<file path="src/rtl/lcd_pkg.sv">
// Shared types and constants for the HD44780-style LCD controller.
// Holds the FSM state enum, LCD register bit positions, command codes and status bits.
// No logic lives here; it is imported by lcd_ctrl.
package lcd_pkg;

  typedef enum logic [2:0] {
    ST_IDLE,
    ST_SETUP,
    ST_PULSE,
    ST_HOLD,
    ST_WAIT
  } lcd_state_e;

  // Bit positions inside the LSU LCD register
  localparam int LCD_ON_BIT  = 31;
  localparam int LCD_RS_BIT  = 10;
  localparam int LCD_TGL_BIT = 8;

  // Commands that need the long execution wait (0x03 also decodes as home)
  localparam logic [7:0] LCD_CMD_CLEAR    = 8'h01;
  localparam logic [7:0] LCD_CMD_HOME     = 8'h02;
  localparam logic [7:0] LCD_CMD_HOME_ALT = 8'h03;

  // Bit positions inside the status word
  localparam int LCD_STAT_BUSY_BIT = 0;
  localparam int LCD_STAT_ACK_BIT  = 8;

  // True when a latched write is a clear/home command
  function automatic logic lcd_is_long_cmd(input logic rs, input logic [7:0] data);
    return !rs && (data == LCD_CMD_CLEAR || data == LCD_CMD_HOME || data == LCD_CMD_HOME_ALT);
  endfunction

endpackage

</file>
<file path="src/rtl/lcd_ctrl.sv">
// Memory-mapped character LCD controller: turns a TGL flip into one timed bus write.
// Latency: EN rises P_SETUP cycles after accept; busy lasts SETUP+PULSE+HOLD+exec wait.
// Backpressure: TGL flips while busy are not sampled; software polls status before writing.
module lcd_ctrl
  import lcd_pkg::*;
#(
  parameter int P_SETUP = 2,
  parameter int P_PULSE = 12,
  parameter int P_HOLD  = 2,
  parameter int P_EXEC  = 2000,
  parameter int P_CLEAR = 82000
) (
  input  logic        i_clk,
  input  logic        i_rst,
  input  logic [31:0] i_lcd_reg,
  output logic        o_lcd_on,
  output logic        o_lcd_rs,
  output logic        o_lcd_rw,
  output logic        o_lcd_en,
  output logic [7:0]  o_lcd_data,
  output logic        o_busy,
  output logic [31:0] o_lcd_status
);

  localparam int CW = $clog2(P_CLEAR);

  lcd_state_e    state_q;
  logic [CW-1:0] cnt_q;
  logic          ack_q;
  logic          on_q;
  logic          rs_q;
  logic          en_q;
  logic [7:0]    data_q;
  logic          busy_q;
  logic [31:0]   status_d;

  logic reg_on;
  logic reg_rs;
  logic reg_tgl;
  logic unused_reg_bits;

  assign reg_on  = i_lcd_reg[LCD_ON_BIT];
  assign reg_rs  = i_lcd_reg[LCD_RS_BIT];
  assign reg_tgl = i_lcd_reg[LCD_TGL_BIT];
  assign unused_reg_bits = ^{i_lcd_reg[30:11], i_lcd_reg[9]};

  // Transfer FSM with inline down-counter; all pin-facing outputs are registered here
  always_ff @(posedge i_clk) begin
    if (!i_rst) begin
      state_q <= ST_IDLE;
      cnt_q   <= '0;
      ack_q   <= 1'b0;
      on_q    <= 1'b0;
      rs_q    <= 1'b0;
      en_q    <= 1'b0;
      data_q  <= 8'h00;
      busy_q  <= 1'b0;
    end else begin
      on_q <= reg_on;
      if (state_q != ST_IDLE && !reg_on) begin
        // Power dropped mid-transfer: abandon the cycle, keep ack as accepted
        state_q <= ST_IDLE;
        cnt_q   <= '0;
        en_q    <= 1'b0;
        busy_q  <= 1'b0;
      end else begin
        case (state_q)
          ST_IDLE: begin
            if (reg_tgl != ack_q) begin
              ack_q <= reg_tgl;
              // Writes while the panel is off are acknowledged but dropped
              if (reg_on) begin
                rs_q    <= reg_rs;
                data_q  <= i_lcd_reg[7:0];
                busy_q  <= 1'b1;
                state_q <= ST_SETUP;
                cnt_q   <= CW'(P_SETUP - 1);
              end
            end
          end
          ST_SETUP: begin
            if (cnt_q == '0) begin
              state_q <= ST_PULSE;
              en_q    <= 1'b1;
              cnt_q   <= CW'(P_PULSE - 1);
            end else begin
              cnt_q <= cnt_q - 1'b1;
            end
          end
          ST_PULSE: begin
            if (cnt_q == '0) begin
              state_q <= ST_HOLD;
              en_q    <= 1'b0;
              cnt_q   <= CW'(P_HOLD - 1);
            end else begin
              cnt_q <= cnt_q - 1'b1;
            end
          end
          ST_HOLD: begin
            if (cnt_q == '0) begin
              state_q <= ST_WAIT;
              if (lcd_is_long_cmd(rs_q, data_q)) cnt_q <= CW'(P_CLEAR - 1);
              else                               cnt_q <= CW'(P_EXEC - 1);
            end else begin
              cnt_q <= cnt_q - 1'b1;
            end
          end
          ST_WAIT: begin
            if (cnt_q == '0) begin
              state_q <= ST_IDLE;
              busy_q  <= 1'b0;
            end else begin
              cnt_q <= cnt_q - 1'b1;
            end
          end
          default: begin
            state_q <= ST_IDLE;
            en_q    <= 1'b0;
            busy_q  <= 1'b0;
          end
        endcase
      end
    end
  end

  // Status word assembled from registered busy/ack only
  always_comb begin
    status_d = '0;
    status_d[LCD_STAT_BUSY_BIT] = busy_q;
    status_d[LCD_STAT_ACK_BIT]  = ack_q;
  end

  assign o_lcd_on     = on_q;
  assign o_lcd_rs     = rs_q;
  assign o_lcd_rw     = 1'b0;
  assign o_lcd_en     = en_q;
  assign o_lcd_data   = data_q;
  assign o_busy       = busy_q;
  assign o_lcd_status = status_d;

endmodule

</file>
<file path="config.mk">
export PLATFORM = asap7
export DESIGN_NAME = lcd_ctrl
export DESIGN_NICKNAME = d
export VERILOG_FILES = /design/src/rtl/lcd_pkg.sv /design/src/rtl/lcd_ctrl.sv
export SDC_FILE = /design/constraint.sdc
export NUM_CORES = 1
export LEC_CHECK = 0
export BUFFER_PORTS_ARGS = -buffer_cell BUFx4_ASAP7_75t_R
export CORE_MARGIN = 1
export CORE_UTILIZATION = 40
export CORNER = TC
export CTS_BUF_LIST = BUFx16f_ASAP7_75t_R
export CTS_CLUSTER_DIAMETER = 50
export DETAILED_ROUTE_END_ITERATION = 12
export MAX_ROUTING_LAYER = M5
export PLACE_DENSITY = 0.74
export SYNTH_ARGS = -nofsm -noshare
export SYNTH_HDL_FRONTEND = slang
export SYNTH_SLANG_ARGS = --single-unit
</file>
<file path="constraint.sdc">
# times in ps, capacitances in fF
create_clock -name i_clk -period 360 [get_ports i_clk]
set_clock_uncertainty 15 [all_clocks]
set_input_delay 54 -clock i_clk [delete_from_list [all_inputs] [get_ports i_clk]]
set_output_delay 54 -clock i_clk [all_outputs]
set_load 0.5 [all_outputs]
</file>
Word-level counts from Yosys, hierarchy flattened
Cells that the tools add are included.
- flip-flop bits (word level): 33
- output and inout bits: 45
- add/subtract/negate cells: 1
- equal/unequal tests: 15
- multiplexer cells: 21
- bitwise operators: 4
- reductions and logical operators: 19
- operator list (operator ; count):
    17-bit 2-to-1 mux ; 7
    17-bit case mux with 5 select lines ; 1
    3-bit 2-to-1 mux ; 6
    17-bit zero test ; 1
    17-bit by 1-bit subtractor with 17-bit output (second input constant) ; 1
    8-bit by 2-bit equality test with 1-bit output (second input constant) ; 2
    3-bit case mux with 5 select lines ; 1
    2-bit inequality test (second input constant) ; 7
    4-bit AND reduction ; 3
    8-bit by 1-bit equality test with 1-bit output (second input constant) ; 1
    3-bit by 2-bit equality test with 1-bit output (second input constant) ; 2
    1-bit case mux with 3 select lines ; 2
    3-bit AND reduction ; 2
    6-bit AND reduction ; 1
    3-bit OR reduction ; 2
    5-bit nonzero test ; 1
    1-bit 2-to-1 mux ; 4
    1-bit NOT ; 4
    3-bit by 1-bit equality test with 1-bit output (second input constant) ; 1
    3-bit equality test (second input constant) ; 1
    3-bit zero test ; 1
    3-bit nonzero test ; 1
    1-bit logical AND ; 2
    1-bit zero test ; 2
    other kinds (3) ; 4

Logic depth before layout (Yosys ltp)
Gate-level depths: netlist (run 1).
- depth in word-level cells: 7
- gate-level depth with buffers: 8
- depth with buffers taken out: 5

Worst setup path after synthesis (run 1)
Ideal clock, no wire load.
- kind: reg2reg
- start point: reg cnt_q[3]
- end point: reg cnt_q[3]
- library setup time: 17.9 ps
- arrival time: 266.0 ps
- data required time: 327.1 ps
- setup slack: 61.2 ps
- stages on the path, launching flop included: 9
- cells stage by stage: DFFHQNx1 AND4x1 BUFx6f AND3x1 BUFx6f AOI21x1 BUFx6f AND5x1 OA21x2
- word-level cells in the longest chain between the ends: 3
- elaborated cells between the ends (all ways): 9
- classes of those cells: 1 x add/sub; 1 x eq/ne; 5 x mux; 2 x reduce/logical
- RTL lines (what ; line ; text):
    start: declaration ; lcd_ctrl.sv:28 ; logic [CW-1:0] cnt_q;
    start signal: assignment ; lcd_ctrl.sv:77 ; cnt_q <= CW'(P_SETUP - 1);
    start signal: assignment ; lcd_ctrl.sv:85 ; cnt_q <= CW'(P_PULSE - 1);
    start signal: assignment ; lcd_ctrl.sv:87 ; cnt_q <= cnt_q - 1'b1;
    17-bit by 1-bit subtractor with 17-bit output or 17-bit zero test (tied branches) ; n/a ;
    17-bit 2-to-1 mux (tied with other cells) ; lcd_ctrl.sv:109 ; if (cnt_q == '0) begin
    17-bit case mux with 5 select lines or 4-bit AND reduction (tied branches) ; n/a ;
Several ways; a longest one is shown, not always the timed one. The select of a mux whose other input is x is not followed.
A chain may end at the register's enable or synchronous reset.

Final worst setup path (run 1)
- start point: reg cnt_q[6]
- end point: reg cnt_q[13]
The elaborated chain is that of the path after synthesis.

==> results.yml, run 1 <==
routing:
  routed_wl_um: 612
  drc_errors: 0
  avgViaCountPerCell: 6.644
  final_antenna_net_count: 0
  first_pass_iters: 4
  vias: 2372
  drtIter0Drc: 46
  route.detailed.wl_per_inst_um: 1.714
worst_setup_path:
  rrSetupSlack_ps: 43
  start_kind: "flop"
  critPathKind: "reg -> reg"
  cp.arrival_ps: 335
  ff2ff_path_depth: 6
  r2r_end: "cnt_q[13]"
  cp.required_ps: 379
  crit-reg2reg-launch: "cnt_q[6]"
  end_kind: "flop"
  cp_max_fo: 9
min_path:
  hold-path-endpoint: "o_lcd_on"
  whs_path_depth: 2
  holdCritStartpoint: "i_lcd_reg[31]"
  hold_path.class: "in -> reg"
placement:
  place_ws_ps: 45.63
  place_congestion: 0.6009
  detailed_place_hpwl_um: 474.3
  portBuffers: 26
power_and_ir_drop:
  p_per_area_mw_per_mm2: 21180
  p_leak_nw: 32.68
  ir_drop_mv: 5.234
floorplan:
  dieArea_um2: 119.8
  core-area_um2: 76.98
  ios: 79
  die_w_um: 10.94
  num_rows: 32
  die_h_um: 10.94
  start_util: 0.4157
yosys:
  synth_top_area_cell: "DFFHQNx1"
  synth_top_area_share: 0.3007
  syn-cell-area_um2: 32.00
  synth_seq_area_share: 0.3007
  synth_area_leaders: "DFFHQNx1 30%, BUFx2 9.6%, OA211x2 5.8%"
  avgSynthCellArea_um2: 0.1217
  netlist_instances: 263
  ys_types: 32
  yosysWarnings: 1
  ys_ff_latch: 33
sta:
  worst_slew_pin_slew_ps: 165.7
  rsz0062_at_grt: "no"
  fin_crit_sh: 0.8799
  max_freq_ghz: 3.157
  tns_ps: 0
  slew_headroom: 0.4823
  setup_viol: 0
  min_period_ps: 316.8
  drv_slew: 0
  finalWorstSetupSlack_ps: 43.24
  hold_violations: 0
global_route:
  grt_pass1_wl_mm: 1.003
  grt_overflow: 0
  grt_max_degree: 20
  grt_pass1_vias: 2257
  grtUsageTotal: 0.08337
run:
  maxCapViolCount: 0
cts:
  cts-root-buf: "BUFx16f"
  clk_pin_slew_worst_paths_ps: 10
  h-tree-depth: 2
  cts_tree: "built"
  hold_buffers: 0
  cts_setup_buffers: 0
  ctsResizeCount: 0
  clk_path_buf_depth: 2
  clock_latency_ps: 40
  cts-buffers-inserted: 5
  cts.sinks: 33
cells_and_area:
  multi_input_area_um2: 17.61
  drive_above_1_share: 0.3242
  fin_nets: 326
  num-fill-cells: 389
  antenna-diode-count: 0
  syn2layout_area_growth_pct: 16.04
  seq_area_um2: 9.623
status:
  status: "finished clean"
[per-stage QoR]
| step | area [um2] | power [mW] | util | cells | hold slack (ps) |
|---|---|---|---|---|---|
| CTS | 37.14 | 0.7855 | 0.4824 | 357 | 34.04 |
| detailed placement | 35.36 | 0.6400 | 0.4593 | 349 | 46.34 |
| floorplan | 33.32 | 0.5837 | - | 293 | 41.82 |
| global placement | 35.36 | 0.6360 | 0.4593 | 349 | 45.67 |
| global route | 37.14 | 0.8132 | 0.4824 | 357 | 35.54 |
| finish | 37.14 | 0.7865 | 0.4824 | 357 | 35.57 |
[sequential cells by signal, summed over array words and instances, names as in the netlist]
signal      count
ack_q           1
cnt_q          17
o_busy          1
o_lcd_data      8
o_lcd_en        1
o_lcd_on        1
o_lcd_rs        1
state_q         3
[critical path: stages, from the launching register on]
cell and delay [ps]:
DFFHQNx1 66, AND4x1 48, AND3x1 52, AOI21x1 43, BUFx6f 34, AND4x1 20, OA211x2 30
[power breakdown]
group	total [mW]	switching, mW	internal, mW
Combinational	0.442	0.233	0.209
Sequential	0.200	0.0342	0.165
Clock	0.145	0.0472	0.0977
Total	0.786	0.314	0.472
[cell type report]
cell class | count | share of cell area
clock buffers | 5 | 0.04319
clock inverters | 3 | 0.004711
inverters | 28 | 0.03298
multi-input cells | 156 | 0.4743
flip-flops and latches | 33 | 0.2591
well taps | 64 | 0.05026
tie cells | 31 | 0.03651
repair buffers | 37 | 0.09894
[Yosys cell counts]
cell,n
NAND2x2,1
NAND2x1,17
OAI21x1,6
AOI211x1,2
AND4x1,13
OA211x2,16
XNOR2x2,2
INVx1,28
AO22x1,2
DFFHQNx1,33
OR2x2,2
OA21x2,11
AOI21x1,6
XOR2x2,2
TIELOx1,1
NOR2x1,5
AND2x2,9
AND3x1,16
AO221x1,1
OA31x2,2
AO21x1,10
BUFx2,42
AO33x2,1
OR5x1,2
BUFx6f,3
AO32x1,4
OR4x1,3
AOI221x1,4
OR3x1,4
AND5x1,6
NAND3x1,5
AO31x2,4
[cells in the final DEF (no fill, tap or decap), drive strengths merged]
cell / Yosys / layout
AND4: 13 / 13
NOR2: 5 / 5
OA31: 2 / 2
XOR2: 2 / 2
AND3: 16 / 16
NAND3: 5 / 5
AO31: 4 / 4
AO22: 2 / 2
XNOR2: 2 / 2
INV: 28 / 31
OR2: 2 / 2
OR5: 2 / 2
OA211: 16 / 16
AO33: 1 / 1
NAND2: 18 / 18
BUF: 45 / 42
AOI211: 2 / 2
OA21: 11 / 11
AND2: 9 / 9
AOI21: 6 / 6
AO221: 1 / 1
DFFHQN: 33 / 33
AO21: 10 / 10
AO32: 4 / 4
AND5: 6 / 6
OR4: 3 / 3
OR3: 4 / 4
AOI221: 4 / 4
TIELO: 1 / 31
OAI21: 6 / 6
[layer usage]
| layer | part of all wire | vias to the layer above | wire [um] | track usage |
|---|---|---|---|---|
| M1 | - | 938 | - | - |
| M2 | 0.38 | 1236 | 232 | 0.1374 |
| M3 | 0.48 | 169 | 295 | 0.1261 |
| M4 | 0.11 | 29 | 68 | 0.03024 |
| M5 | 0.026 | 0 | 16 | 0.01863 |
| M6 | 0 | 0 | 0 | - |
| M7 | 0 | - | 0 | - |
[logic make-up (layout without fill, tap and decap cells)]
kind of cell              Yosys count  in the layout  share of synthesized area
and+or+nand+nor                    83             83                     0.2547
buffers and inverters              73             73                     0.1476
AOI/OAI and AO/OA                  69             69                     0.2756
DFF                                33             33                     0.3007
xor gates and xnor gates            4              4                    0.02005
other                               1             31                   0.001367
[worst max path at each step]
stage	start	end	slack [ps]
2_1_floorplan	cnt_q[3]	cnt_q[3]	61
3_3_place_gp	cnt_q[2]	o_lcd_en	48
3_5_place_dp	cnt_q[2]	o_lcd_en	46
4_1_cts	cnt_q[6]	cnt_q[13]	47
5_1_grt	cnt_q[6]	cnt_q[13]	37
6_report	cnt_q[6]	cnt_q[13]	43
Power figures use the tool's default switching activity.
==> inputs of run 2 (changes only) <==
- PLACE_DENSITY: 0.74 -> 0.76
- clock period: 360 -> 260 ps (I/O delays scaled with it)
==> results.yml, run 2 (synthesis results as in run 1) <==
min_path:
  whs_path_depth: 2
  holdCritStartpoint: "i_lcd_reg[31]"
  hold-path-endpoint: "o_lcd_on"
  hold_path.class: "in -> reg"
run:
  maxCapViolCount: 0
global_route:
  grt_max_degree: 20
  grtUsageTotal: 0.09374
  grt_pass1_vias: 2579
  grt_pass1_wl_mm: 1.146
  grt_overflow: 0
sta:
  finalWorstSetupSlack_ps: -14.32
  worst_slew_pin_slew_ps: 53.00
  rsz0062_at_grt: "yes"
  min_period_ps: 274.3
  hold_violations: 0
  max_freq_ghz: 3.645
  drv_slew: 0
  slew_headroom: 0.8344
  setup_viol: 18
  fin_crit_sh: 1.055
cells_and_area:
  largest_reg_flops: 17
  regMostFlops: "cnt_q"
  final_util: 0.5883
  mostFrequentLayoutCells: "71 x BUFx3, 31 x TIELOx1, 31 x DFFHQNx1"
  antenna-diode-count: 0
  syn2layout_area_growth_pct: 41.50
  drive_above_1_share: 0.4986
  final_common_cell: "BUFx3"
  fin_nets: 398
floorplan:
  dieArea_um2: 119.8
  core-area_um2: 76.98
  die_h_um: 10.94
  start_util: 0.4157
  die_w_um: 10.94
  num_rows: 32
  ios: 79
worst_setup_path:
  cp.arrival_ps: 295
  cp_max_fo: 4
  critPathKind: "reg -> reg"
  ff2ff_path_depth: 6
  start_kind: "flop"
  rrSetupSlack_ps: -14
  r2r_end: "state_q[1]"
  cp.required_ps: 280
  worstSetupStartpoint: "cnt_q[8]"
  crit-reg2reg-launch: "cnt_q[8]"
  end_kind: "flop"
power_and_ir_drop:
  p_per_area_mw_per_mm2: 31000
  ir_drop_mv: 7.845
  p_leak_nw: 47.01
routing:
  drtIter0Drc: 56
  route.detailed.wl_per_inst_um: 1.753
  routedLengthm2_um: 282
  drc_errors: 0
  avgViaCountPerCell: 6.417
  wl_m4_um: 65
  routed_wl_um: 752
  final_antenna_net_count: 0
  vias: 2753
  routed.top_layer: "M5"
  first_pass_iters: 4
  wl_m3_um: 378
status:
  failed_checks: "setup timing"
  status: "complete, but fails checks"
cts:
  cts-root-buf: "BUFx16f"
  clk_pin_slew_worst_paths_ps: 10
  hold_buffers: 0
  h-tree-depth: 2
  cts_tree: "built"
  clk_path_buf_depth: 2
  clock_latency_ps: 40
  cts.sinks: 33
  cts-buffers-inserted: 5
placement:
  portBuffers: 26
  place_ws_ps: -39.83
  detailed_place_hpwl_um: 531.8
  place_congestion: 0.6390
==> run 2: changes by cell type in the layout (fill, tap and decap cells not counted), moves of 3 or more <==
cell,before,now
AND2x4,0,3
BUFx6f,1,11
AND4x2,0,4
BUFx3,10,71
AND2x2,9,6
AND4x1,13,9
==> run 2: power breakdown <==
part	switching [mW]	total (mW)	leakage (nW)	internal (mW)
Sequential	0.0284	0.257	7.46	0.229
Clock	0.0674	0.203	2.71	0.136
Combinational	0.421	0.943	36.8	0.522
Total	0.517	1.40	47.0	0.887
==> run 2: final cells by class <==
cell class              instances  area [um2]
well taps                      64       1.866
tie cells                      31       1.356
inverters                      28       1.239
clock buffers                   5       1.604
repair buffers                109       10.73
fillers                       341       31.70
flip-flops and latches         33       9.652
clock inverters                 3      0.1750
multi-input cells             156       18.66
==> run 2: critical path: stages, from the launching register on <==
cell	delay, ps
DFFHQNx1	59
BUFx3	24
AND3x4	28
AND4x2	44
AND4x1	41
XNOR2x2	38
AND2x2	19
==> run 2: how the worst max path moves through the flow <==
stage / end / cells after the start / slack (ps)
2_1_floorplan: cnt_q[3] / 8 / -37
3_3_place_gp: cnt_q[14] / 6 / -38
3_5_place_dp: cnt_q[7] / 5 / -40
4_1_cts: cnt_q[10] / 6 / -10
5_1_grt: cnt_q[8] / 6 / -19
6_report: state_q[1] / 6 / -14
==> run 2: per-layer routing <==
metal | GRT usage | vias to the layer above
M1 | - | 1080
M2 | 0.1571 | 1426
M3 | 0.1511 | 206
M4 | 0.02293 | 41
M5 | 0.01691 | 0
M6 | - | 0
M7 | - | -
==> run 2: per-stage QoR <==
stage / instances / area, um2 / TNS [ps] / hold WS, ps / total power [mW]
final: 429 / 45.29 / -133.5 / 22.23 / 1.404
after global routing: 429 / 45.29 / -204.0 / 23.08 / 1.442
after CTS: 417 / 43.08 / -105.6 / 20.94 / 1.306
after detailed placement: 403 / 40.46 / -606.7 / 42.50 / 1.067
after global placement: 403 / 40.46 / -563.9 / 43.39 / 1.059
after floorplan: 293 / 33.36 / -770.3 / 35.59 / 0.8107
==> run 2: what timing repair did <==
action	4_1_cts	5_1_grt
setup buffers	6	12
resized for setup	7	15
pin swaps	7	12
setup endpoints to repair	21	18
cloned	0	0
